[config.mk]
export PLATFORM = ihp-sg13g2
export DESIGN_NAME = fetch_queue_flat
export DESIGN_NICKNAME = d
export VERILOG_FILES = /design/src/rtl/fetch_queue_if.sv /design/src/rtl/fetch_queue.sv /design/src/flat_wrapper.sv
export SDC_FILE = /design/constraint.sdc
export NUM_CORES = 1
export LEC_CHECK = 0
export ABC_AREA = 1
export ABC_CLOCK_PERIOD_IN_PS = 2850
export BUFFER_PORTS_ARGS = -buffer_cell sg13g2_buf_4
export CAP_MARGIN = 40
export CORE_ASPECT_RATIO = 1.4
export CORE_UTILIZATION = 40
export CTS_CLUSTER_SIZE = 8
export DETAILED_ROUTE_END_ITERATION = 7
export GPL_ROUTABILITY_DRIVEN = 0
export GPL_TIMING_DRIVEN = 0
export HOLD_SLACK_MARGIN = 0.02
export PLACE_DENSITY = 0.6
export SYNTH_ARGS = -nofsm -noshare
export SYNTH_HDL_FRONTEND = slang
export SYNTH_SLANG_ARGS = --single-unit
[constraint.sdc]
create_clock -name clk -period 2.85 [get_ports clk]
set_input_delay 0.4275 -clock clk [delete_from_list [all_inputs] [get_ports clk]]
set_output_delay 0.4275 -clock clk [all_outputs]
set_load 0.005 [all_outputs]
[src/rtl/fetch_queue_if.sv]
// Decoder-side handshake of the fetch queue: head entry plus valid/ready.
interface fetch_queue_if #(
    parameter int unsigned ADDR_WIDTH = 32,
    parameter int unsigned INST_WIDTH = 32
);
    logic                  id_valid;
    logic                  id_ready;
    logic [INST_WIDTH-1:0] id_inst;
    logic [ADDR_WIDTH-1:0] id_cur_pc;
    logic [ADDR_WIDTH-1:0] id_mis_pc;
    logic                  id_pd_tk;

    // Fetch side presents the head entry
    modport master (
        output id_valid,
        output id_inst,
        output id_cur_pc,
        output id_mis_pc,
        output id_pd_tk,
        input  id_ready
    );

    // Decoder side consumes the head entry
    modport slave (
        input  id_valid,
        input  id_inst,
        input  id_cur_pc,
        input  id_mis_pc,
        input  id_pd_tk,
        output id_ready
    );
endinterface

[src/rtl/fetch_queue.sv]
// Instruction fetch stage: walks the PC through icache and branch predictor
// and buffers hits, with their prediction metadata, in a circular queue that
// the decoder drains over a valid/ready handshake. A ROB rollback empties the
// queue and redirects the PC in one cycle.
module fetch_queue #(
    parameter int unsigned           ADDR_WIDTH = 32,
    parameter int unsigned           INST_WIDTH = 32,
    parameter int unsigned           IQ_DEPTH   = 8,
    parameter int unsigned           PTR_WIDTH  = 3,
    parameter logic [ADDR_WIDTH-1:0] RESET_PC   = '0,
    parameter int unsigned           PC_INC     = 4
) (
    input  logic                  clk,
    input  logic                  rst,
    input  logic                  rdy,
    input  logic                  if_rb,
    input  logic [ADDR_WIDTH-1:0] rob_rb_pc,
    output logic                  cache_rd_en,
    output logic [ADDR_WIDTH-1:0] cache_rd_addr,
    input  logic                  cache_hit,
    input  logic [INST_WIDTH-1:0] cache_hit_inst,
    output logic                  bp_ena,
    output logic [ADDR_WIDTH-1:0] bp_pb_pc,
    output logic [INST_WIDTH-1:0] bp_pb_inst,
    input  logic                  bp_pd_tk,
    input  logic [ADDR_WIDTH-1:0] bp_pd_off,
    fetch_queue_if.master         id,
    output logic [PTR_WIDTH:0]    iq_cnt
);

    logic [ADDR_WIDTH-1:0] pc;
    logic [PTR_WIDTH-1:0]  head;
    logic [PTR_WIDTH-1:0]  tail;
    logic [PTR_WIDTH:0]    count;

    logic [INST_WIDTH-1:0] q_inst   [IQ_DEPTH];
    logic [ADDR_WIDTH-1:0] q_cur_pc [IQ_DEPTH];
    logic [ADDR_WIDTH-1:0] q_mis_pc [IQ_DEPTH];
    logic                  q_pd_tk  [IQ_DEPTH];

    logic                  full;
    logic                  empty;
    logic                  push;
    logic                  pop;
    logic [ADDR_WIDTH-1:0] succ_pc;
    logic [ADDR_WIDTH-1:0] jump_pc;
    logic [ADDR_WIDTH-1:0] mis_pc;
    logic [ADDR_WIDTH-1:0] next_pc;
    logic [PTR_WIDTH:0]    count_nxt;

    // Fetch request, push/pop qualification and next-PC selection
    always_comb begin
        full        = (count == (PTR_WIDTH + 1)'(IQ_DEPTH));
        empty       = (count == '0);
        // A full queue does not fetch even when a pop frees a slot this cycle
        cache_rd_en = rdy & ~rst & ~if_rb & ~full;
        push        = cache_rd_en & cache_hit;
        pop         = ~empty & id.id_ready & rdy & ~if_rb & ~rst;
        succ_pc     = pc + ADDR_WIDTH'(PC_INC);
        jump_pc     = pc + bp_pd_off;
        mis_pc      = bp_pd_tk ? succ_pc : jump_pc;
        next_pc     = bp_pd_tk ? jump_pc : succ_pc;
        count_nxt   = count;
        case ({push, pop})
            2'b10:   count_nxt = count + 1'b1;
            2'b01:   count_nxt = count - 1'b1;
            default: count_nxt = count;
        endcase
    end

    // PC, pointers and occupancy; reset beats freeze, freeze beats rollback
    always_ff @(posedge clk) begin
        if (rst) begin
            pc    <= RESET_PC;
            head  <= '0;
            tail  <= '0;
            count <= '0;
        end else if (rdy) begin
            if (if_rb) begin
                pc    <= rob_rb_pc;
                head  <= '0;
                tail  <= '0;
                count <= '0;
            end else begin
                if (push) begin
                    pc   <= next_pc;
                    tail <= tail + PTR_WIDTH'(1);
                end
                if (pop) begin
                    head <= head + PTR_WIDTH'(1);
                end
                count <= count_nxt;
            end
        end
    end

    // Entry storage; deliberately not cleared by reset or rollback
    always_ff @(posedge clk) begin
        if (push) begin
            q_inst[tail]   <= cache_hit_inst;
            q_cur_pc[tail] <= pc;
            q_mis_pc[tail] <= mis_pc;
            q_pd_tk[tail]  <= bp_pd_tk;
        end
    end

    // Head entry, icache and predictor probe outputs
    always_comb begin
        id.id_valid   = ~empty;
        id.id_inst    = q_inst[head];
        id.id_cur_pc  = q_cur_pc[head];
        id.id_mis_pc  = q_mis_pc[head];
        id.id_pd_tk   = q_pd_tk[head];
        cache_rd_addr = pc;
        bp_ena        = cache_rd_en;
        bp_pb_pc      = pc;
        bp_pb_inst    = cache_hit_inst;
        iq_cnt        = count;
    end

endmodule

[src/flat_wrapper.sv]
// flat-port wrapper written by rule: the top's interface ports become plain ports
module fetch_queue_flat 
#(
    parameter int unsigned           ADDR_WIDTH = 32,
    parameter int unsigned           INST_WIDTH = 32,
    parameter int unsigned           IQ_DEPTH   = 8,
    parameter int unsigned           PTR_WIDTH  = 3,
    parameter logic [ADDR_WIDTH-1:0] RESET_PC   = '0,
    parameter int unsigned           PC_INC     = 4
)
  (clk, rst, rdy, if_rb, rob_rb_pc, cache_rd_en, cache_rd_addr, cache_hit, cache_hit_inst, bp_ena, bp_pb_pc, bp_pb_inst, bp_pd_tk, bp_pd_off, iq_cnt, id_id_valid, id_id_inst, id_id_cur_pc, id_id_mis_pc, id_id_pd_tk, id_id_ready);
  fetch_queue_if #(.ADDR_WIDTH(ADDR_WIDTH), .INST_WIDTH(INST_WIDTH)) id_i ();
  input  logic clk;
  input  logic rst;
  input  logic rdy;
  input  logic if_rb;
  input  logic [ADDR_WIDTH-1:0] rob_rb_pc;
  output logic cache_rd_en;
  output logic [ADDR_WIDTH-1:0] cache_rd_addr;
  input  logic cache_hit;
  input  logic [INST_WIDTH-1:0] cache_hit_inst;
  output logic bp_ena;
  output logic [ADDR_WIDTH-1:0] bp_pb_pc;
  output logic [INST_WIDTH-1:0] bp_pb_inst;
  input  logic bp_pd_tk;
  input  logic [ADDR_WIDTH-1:0] bp_pd_off;
  output logic [PTR_WIDTH:0] iq_cnt;
  output wire logic [$bits(id_i.id_valid)-1:0] id_id_valid;
  output wire logic [$bits(id_i.id_inst)-1:0] id_id_inst;
  output wire logic [$bits(id_i.id_cur_pc)-1:0] id_id_cur_pc;
  output wire logic [$bits(id_i.id_mis_pc)-1:0] id_id_mis_pc;
  output wire logic [$bits(id_i.id_pd_tk)-1:0] id_id_pd_tk;
  input wire logic [$bits(id_i.id_ready)-1:0] id_id_ready;
  assign id_id_valid = id_i.id_valid;
  assign id_id_inst = id_i.id_inst;
  assign id_id_cur_pc = id_i.id_cur_pc;
  assign id_id_mis_pc = id_i.id_mis_pc;
  assign id_id_pd_tk = id_i.id_pd_tk;
  assign id_i.id_ready = id_id_ready;
  fetch_queue #(.ADDR_WIDTH(ADDR_WIDTH), .INST_WIDTH(INST_WIDTH), .IQ_DEPTH(IQ_DEPTH), .PTR_WIDTH(PTR_WIDTH), .RESET_PC(RESET_PC), .PC_INC(PC_INC)) u_core (.clk(clk), .rst(rst), .rdy(rdy), .if_rb(if_rb), .rob_rb_pc(rob_rb_pc), .cache_rd_en(cache_rd_en), .cache_rd_addr(cache_rd_addr), .cache_hit(cache_hit), .cache_hit_inst(cache_hit_inst), .bp_ena(bp_ena), .bp_pb_pc(bp_pb_pc), .bp_pb_inst(bp_pb_inst), .bp_pd_tk(bp_pd_tk), .bp_pd_off(bp_pd_off), .id(id_i), .iq_cnt(iq_cnt));
endmodule
==> flow_summary.ini, run 1 <==
[clock_tree]
htreeDepth = 4
cts_buffers = 120
cts_tree = done
clock_sinks = 821
clk_latency_ps = 380
clkTransAtPathRegs_ps = 30
clockBufferDepth = 3
root_buffer = buf_16

[setup_path]
r2r_cells = 36
arrival_ps = 3610
cp-start-kind = flop
cpPeakStageDelay_ps = 250
slowest_stage = dfrbpq_2
end_kind = flop
crit_fanout = 8
cp_top_family = buffers and inverters
regToRegEndpoint = u_core.q_mis_pc[1][14]
worst-r2r-setup-slack_ps = -500
cpMostUsedCell = buf_1
worst_ep_required_time_ps = 3110
worstSetupPathType = flop to flop
crit_buf_inv = 24
crit-reg2reg-launch = u_core.bp_pb_pc[3]

[sta]
timing.setup.tns_ps = -35250
drv_fanout = 3
drv_slew = 0
period_minus_slack_ps = 3351
fin_ws_ps = -501.2
fin_crit_sh_pct = 117.6
clock_skew_ps = 39.76
worst_slew_pin_slew_ps = 522.2
hold_viol = 0
slew-limit-headroom_pct = 79.17
fmax_mhz = 298.4
setup_violations = 122
rsz0062_at_grt = yes

[global_routing]
grt_usage_pct = 13.27
grt_pass1_vias = 39020
grt_pass1_wl_mm = 321.8
grt_start_max_net_pins = 17
overflow = 0
antenna_found_initial = 5

[flow_run]
drv_cap = 0

[worst_hold_path]
min_path_cells = 2
hold_class = flop to flop
min_to = u_core.q_cur_pc[2][5]
min_from = u_core.q_cur_pc[2][5]

[drt]
post_drt_wl_per_cell_um = 33.44
top_layer = Metal5
drt_wl_total_mm = 225.3
remaining_drc_errors = 0
via_count = 39740
drt-metal2-wl_mm = 110.7
drt_pass1_iterations = 5
drt-vias-per-instance = 5.897
wl_metal3_mm = 97.67
final_antenna_net_count = 0
drt_iter0_drc = 2765
wl_metal4_mm = 16.79

[synth]
synth.most_common_cell = o21ai_1
synth_warnings = 1
netlist.area_leader.share_pct = 54.00
ys_ff_latch = 821
netlist_area_mm2 = 0.07448
yosysTopAreaCell = dfrbpq_1
synth_commonest_cells = o21ai_1 (1,121), dfrbpq_1 (821), nand2_1 (688)
syn_inst = 4811
ys_top_cells_by_area = dfrbpq_1 (54%), o21ai_1 (14%), nand2_1 (6.7%), a21oi_1 (5.9%), nor2_1 (4.6%)
yosys.cell_types.count = 34
ys.flop_type = dfrbpq_1
postSynthAreaPerCell_um2 = 15.48
yosysSeqAreaShare_pct = 54.00

[floorplan]
start_util_pct = 40.36
fp.dieW_um = 399.7
tap_cells = 0
boundaryPins = 303
coreArea_mm2 = 0.1845
die_h_um = 545.6
std_cell_rows = 134
die_area_mm2 = 0.2181

[placement]
dpl-instance-area_mm2 = 0.08741
hpwl_mm = 174.6
port_buffers = 299

[power_and_ir_drop]
power_density_mw_per_mm2 = 299.1
p_total_mw = 29.06
ir_drop_mv = 9.931
p_leak_nw = 6018

[finish]
design_area_mm2 = 0.09715
fin_nets = 6833
syn_to_final_growth_pct = 30.44
drive_gt1_share_pct = 12.11

[outcome]
status = finished, violations left
violations = fanout limit, setup timing
==> layer usage <==
metal / global-route usage, % / up-vias
Metal4: 1.438 / 27
Metal2: 32.19 / 18510
Metal5: 0 / -
Metal1: - / 19600
Metal3: 20.63 / 1606
==> placed cells by master, fill, tap and decap left out, types with 9 or more instances in the layout <==
cell / count
o21ai_1: 1121
buf_1: 1018
tiehi: 821
dfrbpq_1: 814
nand2_1: 669
nor2_1: 462
a21oi_1: 379
buf_4: 323
inv_1: 314
buf_16: 130
a21oi_2: 102
mux2_1: 94
nand2_2: 69
buf_8: 64
buf_2: 58
a221oi_1: 58
nand3_1: 43
nand2b_1: 34
xnor2_1: 34
and2_1: 20
nor2b_1: 14
xor2_1: 12
inv_4: 12
inv_2: 12
nor2_2: 10
nor2b_2: 10
mux2_2: 9
==> power breakdown <==
part           total (mW)  switching [mW]  internal (mW)
sequential           16.4           0.166           16.2
clock                10.2            3.59           6.59
combinational        2.52            1.39           1.13
==> sequential cells by signal (all words and copies together), names as in the netlist, named ones only <==
register,cells
u_core.q_cur_pc,256
u_core.bp_pb_pc,32
u_core.q_pd_tk,8
u_core.q_inst,256
u_core.q_mis_pc,256
u_core.head,3
u_core.tail,3
u_core.iq_cnt,4
==> stage by stage <==
stage	hold WS, ps	util (%)	setup slack, ps	cells
floorplan	266.6	-	-0.5664	5631
global placement	277.2	45.94	-771.7	5930
detailed placement	280.9	47.37	-906.8	6291
CTS	252.2	52.28	-303.6	6782
global route	167.8	52.64	-621.1	6738
finish	285.8	52.65	-501.2	6739
==> tightest hold or removal path, cell delays in order, from the launching register on <==
cell	delay (ps)
dfrbpq_1	170
nand2_1	40
o21ai_1	40
==> cell families after synthesis <==
family	count (synthesis)	share of synthesized area [%]
AOI/OAI and AO/OA	1669	20.78
xor gates and xnor gates	46	0.8965
buffers and inverters	825	7.995
DFF	821	54.00
muxes	103	2.509
other	1	0.009744
and+or+nand+nor	1346	13.81
==> timing repair <==
action,CTS,global route
hold buffers,0,0
resized for setup,152,199
pin swaps,20,41
setup buffers,366,78
setup endpoints to repair,588,663
==> worst max-delay path by stage <==
stage | from | to | slack [ps] | cells after the start
2_1_floorplan | bp_pd_off[0] | u_core.q_mis_pc[0][30] | -0.6 | 35
3_3_place_gp | bp_pd_off[0] | u_core.q_mis_pc[5][26] | -770 | 32
3_5_place_dp | rst | u_core.q_inst[2][4] | -910 | 14
4_1_cts | u_core.bp_pb_pc[0] | u_core.q_mis_pc[2][31] | -300 | 39
5_1_grt | u_core.bp_pb_pc[3] | u_core.q_mis_pc[1][14] | -620 | 36
6_report | u_core.bp_pb_pc[3] | u_core.q_mis_pc[1][14] | -500 | 36
==> area by class of cell <==
cell class              instances  area (um2)
tie cells                     821        5958
clock buffers                 130        5875
plain buffers                 479        4282
multi-input cells            3164       29000
inverters                     339        1945
flip-flops and latches        821       40230
repair buffers                984        9852
fillers                     10590       87380
diodes                          1       5.443
No activity file was read; power rests on OpenSTA's default activity.
==> inputs of run 2 (changes only) <==
Settings changed: CORE_UTILIZATION 40 to 54, PLACE_DENSITY 0.6 to 0.78.
==> run 2 against run 1 <==
The flow still finishes with violations (fanout limit, setup timing). Sequential cell count unchanged. Clock-buffer cell count unchanged. Via count increased by 5.6%. First-iteration DRC count up 51%. Global-route usage up 3.9 points. Routed wire length decreased by 2.1%. Sequential share of layout area rose by 0.20 points. Critical endpoint is now u_core.q_mis_pc[7][26]. Largest cell class unchanged. Highest routed layer unchanged.
==> flow_summary.ini, run 2 (synthesis results as in run 1) <==
[setup_path]
worst_ep_required_time_ps = 3080
worstSetupPathType = flop to flop
arrival_ps = 3900
cp-start-kind = flop
cpPeakStageDelay_ps = 230
crit-reg2reg-launch = u_core.bp_pb_pc[1]
worst-r2r-setup-slack_ps = -820
crit_fanout = 8
regToRegEndpoint = u_core.q_mis_pc[7][26]
r2r_cells = 32
end_kind = flop
slowest_stage = dfrbpq_2
cpMostUsedCell = nand2_2

[clock_tree]
cts_buffers = 120
clockBufferDepth = 3
cts_hold_buf = 0
clk_latency_ps = 360
htreeDepth = 4
clkTransAtPathRegs_ps = 30
clock_sinks = 821
cts_tree = done
root_buffer = buf_16

[worst_hold_path]
hold_class = primary input to flop
min_to = u_core.tail[2]
min_from = rst
min_path_cells = 2

[placement]
hpwl_mm = 163.3
place_ws_ps = -934.5
port_buffers = 299
dpl.cell_count = 6291

[drt]
drt_pass1_iterations = 5
top_layer = Metal5
wl_metal4_mm = 29.83
drt-metal2-wl_mm = 103.1
drt_wl_total_mm = 220.7
drt_iter0_drc = 4172
post_drt_wl_per_cell_um = 33.10
remaining_drc_errors = 0
drt-vias-per-instance = 6.294
wl_metal3_mm = 86.55
via_count = 41970
final_antenna_net_count = 0

[sta]
fmax_mhz = 272.2
drv_slew = 0
period_minus_slack_ps = 3673
clock_skew_ps = 15.88
setup_violations = 131
rsz0062_at_grt = yes
slew-limit-headroom_pct = 76.53
fin_crit_sh_pct = 128.9
worst_slew_pin_slew_ps = 588.4
hold_viol = 0
drv_fanout = 1
fin_ws_ps = -823.4

[power_and_ir_drop]
clockPowerShare_pct = 34.8
pwr-share-comb_pct = 8.8
power_density_mw_per_mm2 = 300.6
ir_drop_mv = 15.89
power_switching_mw = 5.153
p_leak_nw = 3151
power.share.sequential_pct = 56.3
switching_share_pct = 17.73
internal-power_mw = 23.91

[global_routing]
grt_start_max_net_pins = 17
antenna_found_initial = 0
grt_pass1_vias = 40370
grt_pass1_wl_mm = 321.8
overflow = 0
grt_usage_pct = 17.22

[finish]
final_cell_mix = o21ai_1 (1,121), buf_1 (959), tiehi (821)
diodes = 0
fin_nets = 6763
layout_commonest_cell = o21ai_1
final_cells = 6668
syn_to_final_growth_pct = 29.82
largest_registers = u_core.q_cur_pc: 256 flops, u_core.q_inst: 256 flops, u_core.q_mis_pc: 256 flops
fin_util_pct = 70.96
drive_gt1_share_pct = 12.54

[floorplan]
die_h_um = 474.4
fp.dieW_um = 348.9
start_util_pct = 54.66
tap_cells = 0
std_cell_rows = 115
coreArea_mm2 = 0.1363
boundaryPins = 303
die_area_mm2 = 0.1655

[flow_run]
drv_cap = 0

[outcome]
status = finished, violations left
violations = fanout limit, setup timing
run 2: metrics by stage:
step                hold WS [ps]  cell area [um2]  power (mW)  setup TNS (ps)
global route               213.2            96690       29.63          -85050
finish                     275.9            96690       29.06          -58150
global placement           276.5            84770       18.54         -162230
floorplan                  266.6            80430       17.57          -4.531
detailed placement         281.2            87390       18.66         -452680
CTS                        212.4            97250       28.87          -25220
run 2: power by group through the flow:
stage	logic, mW	clock network [mW]	registers [mW]
2_1_floorplan	1.14	0	16.4
3_3_place_gp	2.08	0	16.5
3_5_place_dp	2.18	0	16.5
4_1_cts	2.49	10.0	16.4
5_1_grt	2.80	10.4	16.4
6_report	2.57	10.1	16.4
run 2: routing by layer:
| metal | track usage, % | vias to the layer above |
|---|---|---|
| Metal3 | 23.68 | 2818 |
| Metal1 | - | 19480 |
| Metal4 | 5.470 | 138 |
| Metal2 | 41.88 | 19530 |
| Metal5 | 0.1652 | - |
run 2: worst max-delay path: cells and delay by family (launching register included):
kind	cells	cell delay, ps
compound gates	3	450
simple gates	26	2420
xor+xnor	1	130
buf+inv	2	320
flops	1	230
run 2: cell type report:
cell class	instances	area, um2
clock buffer	130	5875
fill	6170	39560
sequential	821	40230
tie	821	5958
inverter	339	1936
timing repair buffer	915	9302
multi-input combinational	3164	29180
buffer	478	4208
run 2: worst max-delay path by stage:
stage | from | end | slack [ps] | cells after the start
6_report | u_core.bp_pb_pc[1] | u_core.q_mis_pc[7][26] | -820 | 32
4_1_cts | u_core.bp_pb_pc[0] | u_core.q_mis_pc[7][31] | -270 | 38
2_1_floorplan | bp_pd_off[0] | u_core.q_mis_pc[0][30] | -0.6 | 35
3_3_place_gp | bp_pd_off[0] | u_core.q_mis_pc[5][26] | -660 | 32
3_5_place_dp | rst | u_core.q_cur_pc[6][18] | -930 | 15
5_1_grt | u_core.bp_pb_pc[1] | u_core.q_mis_pc[7][26] | -960 | 32
run 2: timing repair:
action / 4_1_cts / 5_1_grt
pin swaps: 24 / 32
endpoints found under the hold margin: 0 / 0
setup endpoints to repair: 689 / 629
gates resized for setup: 202 / 160
setup buffers: 441 / 56
==> inputs of run 3 (changes only) <==
Settings changed: BUFFER_PORTS_ARGS -buffer_cell sg13g2_buf_4 to -buffer_cell sg13g2_buf_1.
==> run 3 against run 2 <==
Critical path depth grew 9. Die area did not move. Via count is 0.21% higher. Largest cell class unchanged. The run still ends with fanout limit, setup timing unresolved. Cell area shrank 1.6%. Fmax is 4.8% higher. Core utilization fell by 1.1 points. Sequential cell count unchanged. Sequential share of layout area increased by 0.68 points. Clock skew is 3.3 ps lower. Non-clock buffer count up 63. Hold slack improved by 11 ps. Clock power hardly changed.
==> flow_summary.ini, run 3 (synthesis results as in run 1) <==
[sta]
hold_viol = 0
fin_ws_ps = -655.6
fin_crit_sh_pct = 123.0
period_minus_slack_ps = 3506
worst_slew_pin_slew_ps = 570.2
fmax_mhz = 285.3
drv_slew = 0
drv_fanout = 1
slew-limit-headroom_pct = 77.26
setup_violations = 125
clock_skew_ps = 12.55
rsz0062_at_grt = yes

[drt]
drt_wl_total_mm = 221.0
final_antenna_net_count = 0
drt-vias-per-instance = 6.248
post_drt_wl_per_cell_um = 32.84
via_count = 42060
remaining_drc_errors = 0
drt_pass1_iterations = 6
drt_iter0_drc = 4136

[clock_tree]
clk_latency_ps = 360
clkTransAtPathRegs_ps = 20
root_buffer = buf_16
clockBufferDepth = 3
htreeDepth = 4
cts_buffers = 120
clock_sinks = 821
cts_tree = done

[setup_path]
r2r_cells = 40
worst-r2r-setup-slack_ps = -640
crit_fanout = 8
arrival_ps = 3740
regToRegEndpoint = u_core.q_mis_pc[5][31]
cpMostUsedCell = nand2_2
worstSetupPathType = primary input to flop
slowest_stage = nand3_1
endpoint = u_core.q_mis_pc[5][31]
cpPeakStageDelay_ps = 200
crit-reg2reg-launch = u_core.bp_pb_pc[1]
crit_start = bp_pd_off[0]
end_kind = flop
cp-start-kind = primary input
worst_ep_required_time_ps = 3080

[finish]
fillerInstances = 6311
layout_commonest_cell = buf_1
diodes = 0
largest_registers = u_core.q_cur_pc: 256 flops, u_core.q_inst: 256 flops, u_core.q_mis_pc: 256 flops
final_cell_mix = buf_1 (1,305), o21ai_1 (1,121), tiehi (821)
fin_nets = 6826
design_area_mm2 = 0.09513
syn_to_final_growth_pct = 27.72
drive_gt1_share_pct = 8.231

[placement]
hpwl_mm = 163.9
dpl-instance-area_mm2 = 0.08522
port_buffers = 299

[global_routing]
antenna_found_initial = 0
grt_start_max_net_pins = 17
grt_usage_pct = 17.06
grt_pass1_vias = 40130
grt_pass1_wl_mm = 319.4
overflow = 0

[floorplan]
boundaryPins = 303
start_util_pct = 54.66
die_h_um = 474.4
tap_cells = 0
fp.dieW_um = 348.9
std_cell_rows = 115
coreArea_mm2 = 0.1363
die_area_mm2 = 0.1655

[worst_hold_path]
hold_class = flop to flop

[outcome]
violations = fanout limit, setup timing
status = finished, violations left

[flow_run]
drv_cap = 0

[power_and_ir_drop]
ir_drop_mv = 6.678
p_total_mw = 28.79
power_density_mw_per_mm2 = 302.7
p_leak_nw = 3190
run 3: power breakdown:
| group | switching (mW) | internal (mW) | total (mW) |
|---|---|---|---|
| sequential | 0.174 | 16.2 | 16.4 |
| combinational | 1.43 | 0.874 | 2.30 |
| clock | 3.53 | 6.59 | 10.1 |
| total | 5.13 | 23.7 | 28.8 |
run 3: what timing repair did:
action | 4_1_cts | 5_1_grt
setup buffers | 429 | 94
resized for setup | 199 | 197
pin swaps | 27 | 42
endpoints found under the setup margin | 714 | 660
hold buffers | 0 | 0
run 3: stage by stage:
stage               utilization, %  TNS (ps)  hold slack, ps  std cells  setup slack (ps)
finish                       69.82    -45820           286.6       6731            -655.6
global route                 69.82    -73620           182.9       6731            -863.2
CTS                          69.74    -32530           223.9       6845            -324.8
detailed placement           62.54   -480460           281.1       6290            -988.0
global placement             60.63   -176960           276.6       5930            -693.4
floorplan                        -    -4.531           266.6       5631           -0.5664
run 3: final cells by class:
type / count / area [um2] / area share, %
plain buffers: 480 / 4289 / 4.509
clock buffers: 130 / 5875 / 6.176
inverters: 339 / 1934 / 2.033
multi-input cells: 3164 / 29190 / 30.68
flip-flops and latches: 821 / 40230 / 42.29
tie cells: 821 / 5958 / 6.264
repair buffers: 976 / 7650 / 8.042
run 3: how the worst min path moves through the flow:
stage,start,endpoint,slack [ps],depth (start not counted)
3_5_place_dp,u_core.q_cur_pc[2][14],u_core.q_cur_pc[2][14],280,2
5_1_grt,rst,u_core.tail[2],180,2
4_1_cts,rst,u_core.tail[2],220,2
3_3_place_gp,u_core.q_cur_pc[0][2],u_core.q_cur_pc[0][2],280,2
6_report,u_core.q_inst[2][19],u_core.q_inst[2][19],290,2
2_1_floorplan,u_core.head[1],flop,270,2
run 3: worst max-delay path, delay by kind of cell:
kind	cells	cell delay, ps
compound gates	1	150
buf+inv	4	450
simple gates	36	2730
run 3: layer usage:
layer | wire length (um) | part of all wire (%) | vias up | track usage, %
Metal5 | 556 | 0.25 | - | 0.05368
Metal4 | 31350 | 14 | 84 | 5.083
Metal3 | 87250 | 39 | 3005 | 24.05
Metal2 | 101900 | 46 | 19380 | 41.24
Metal1 | - | - | 19590 | -
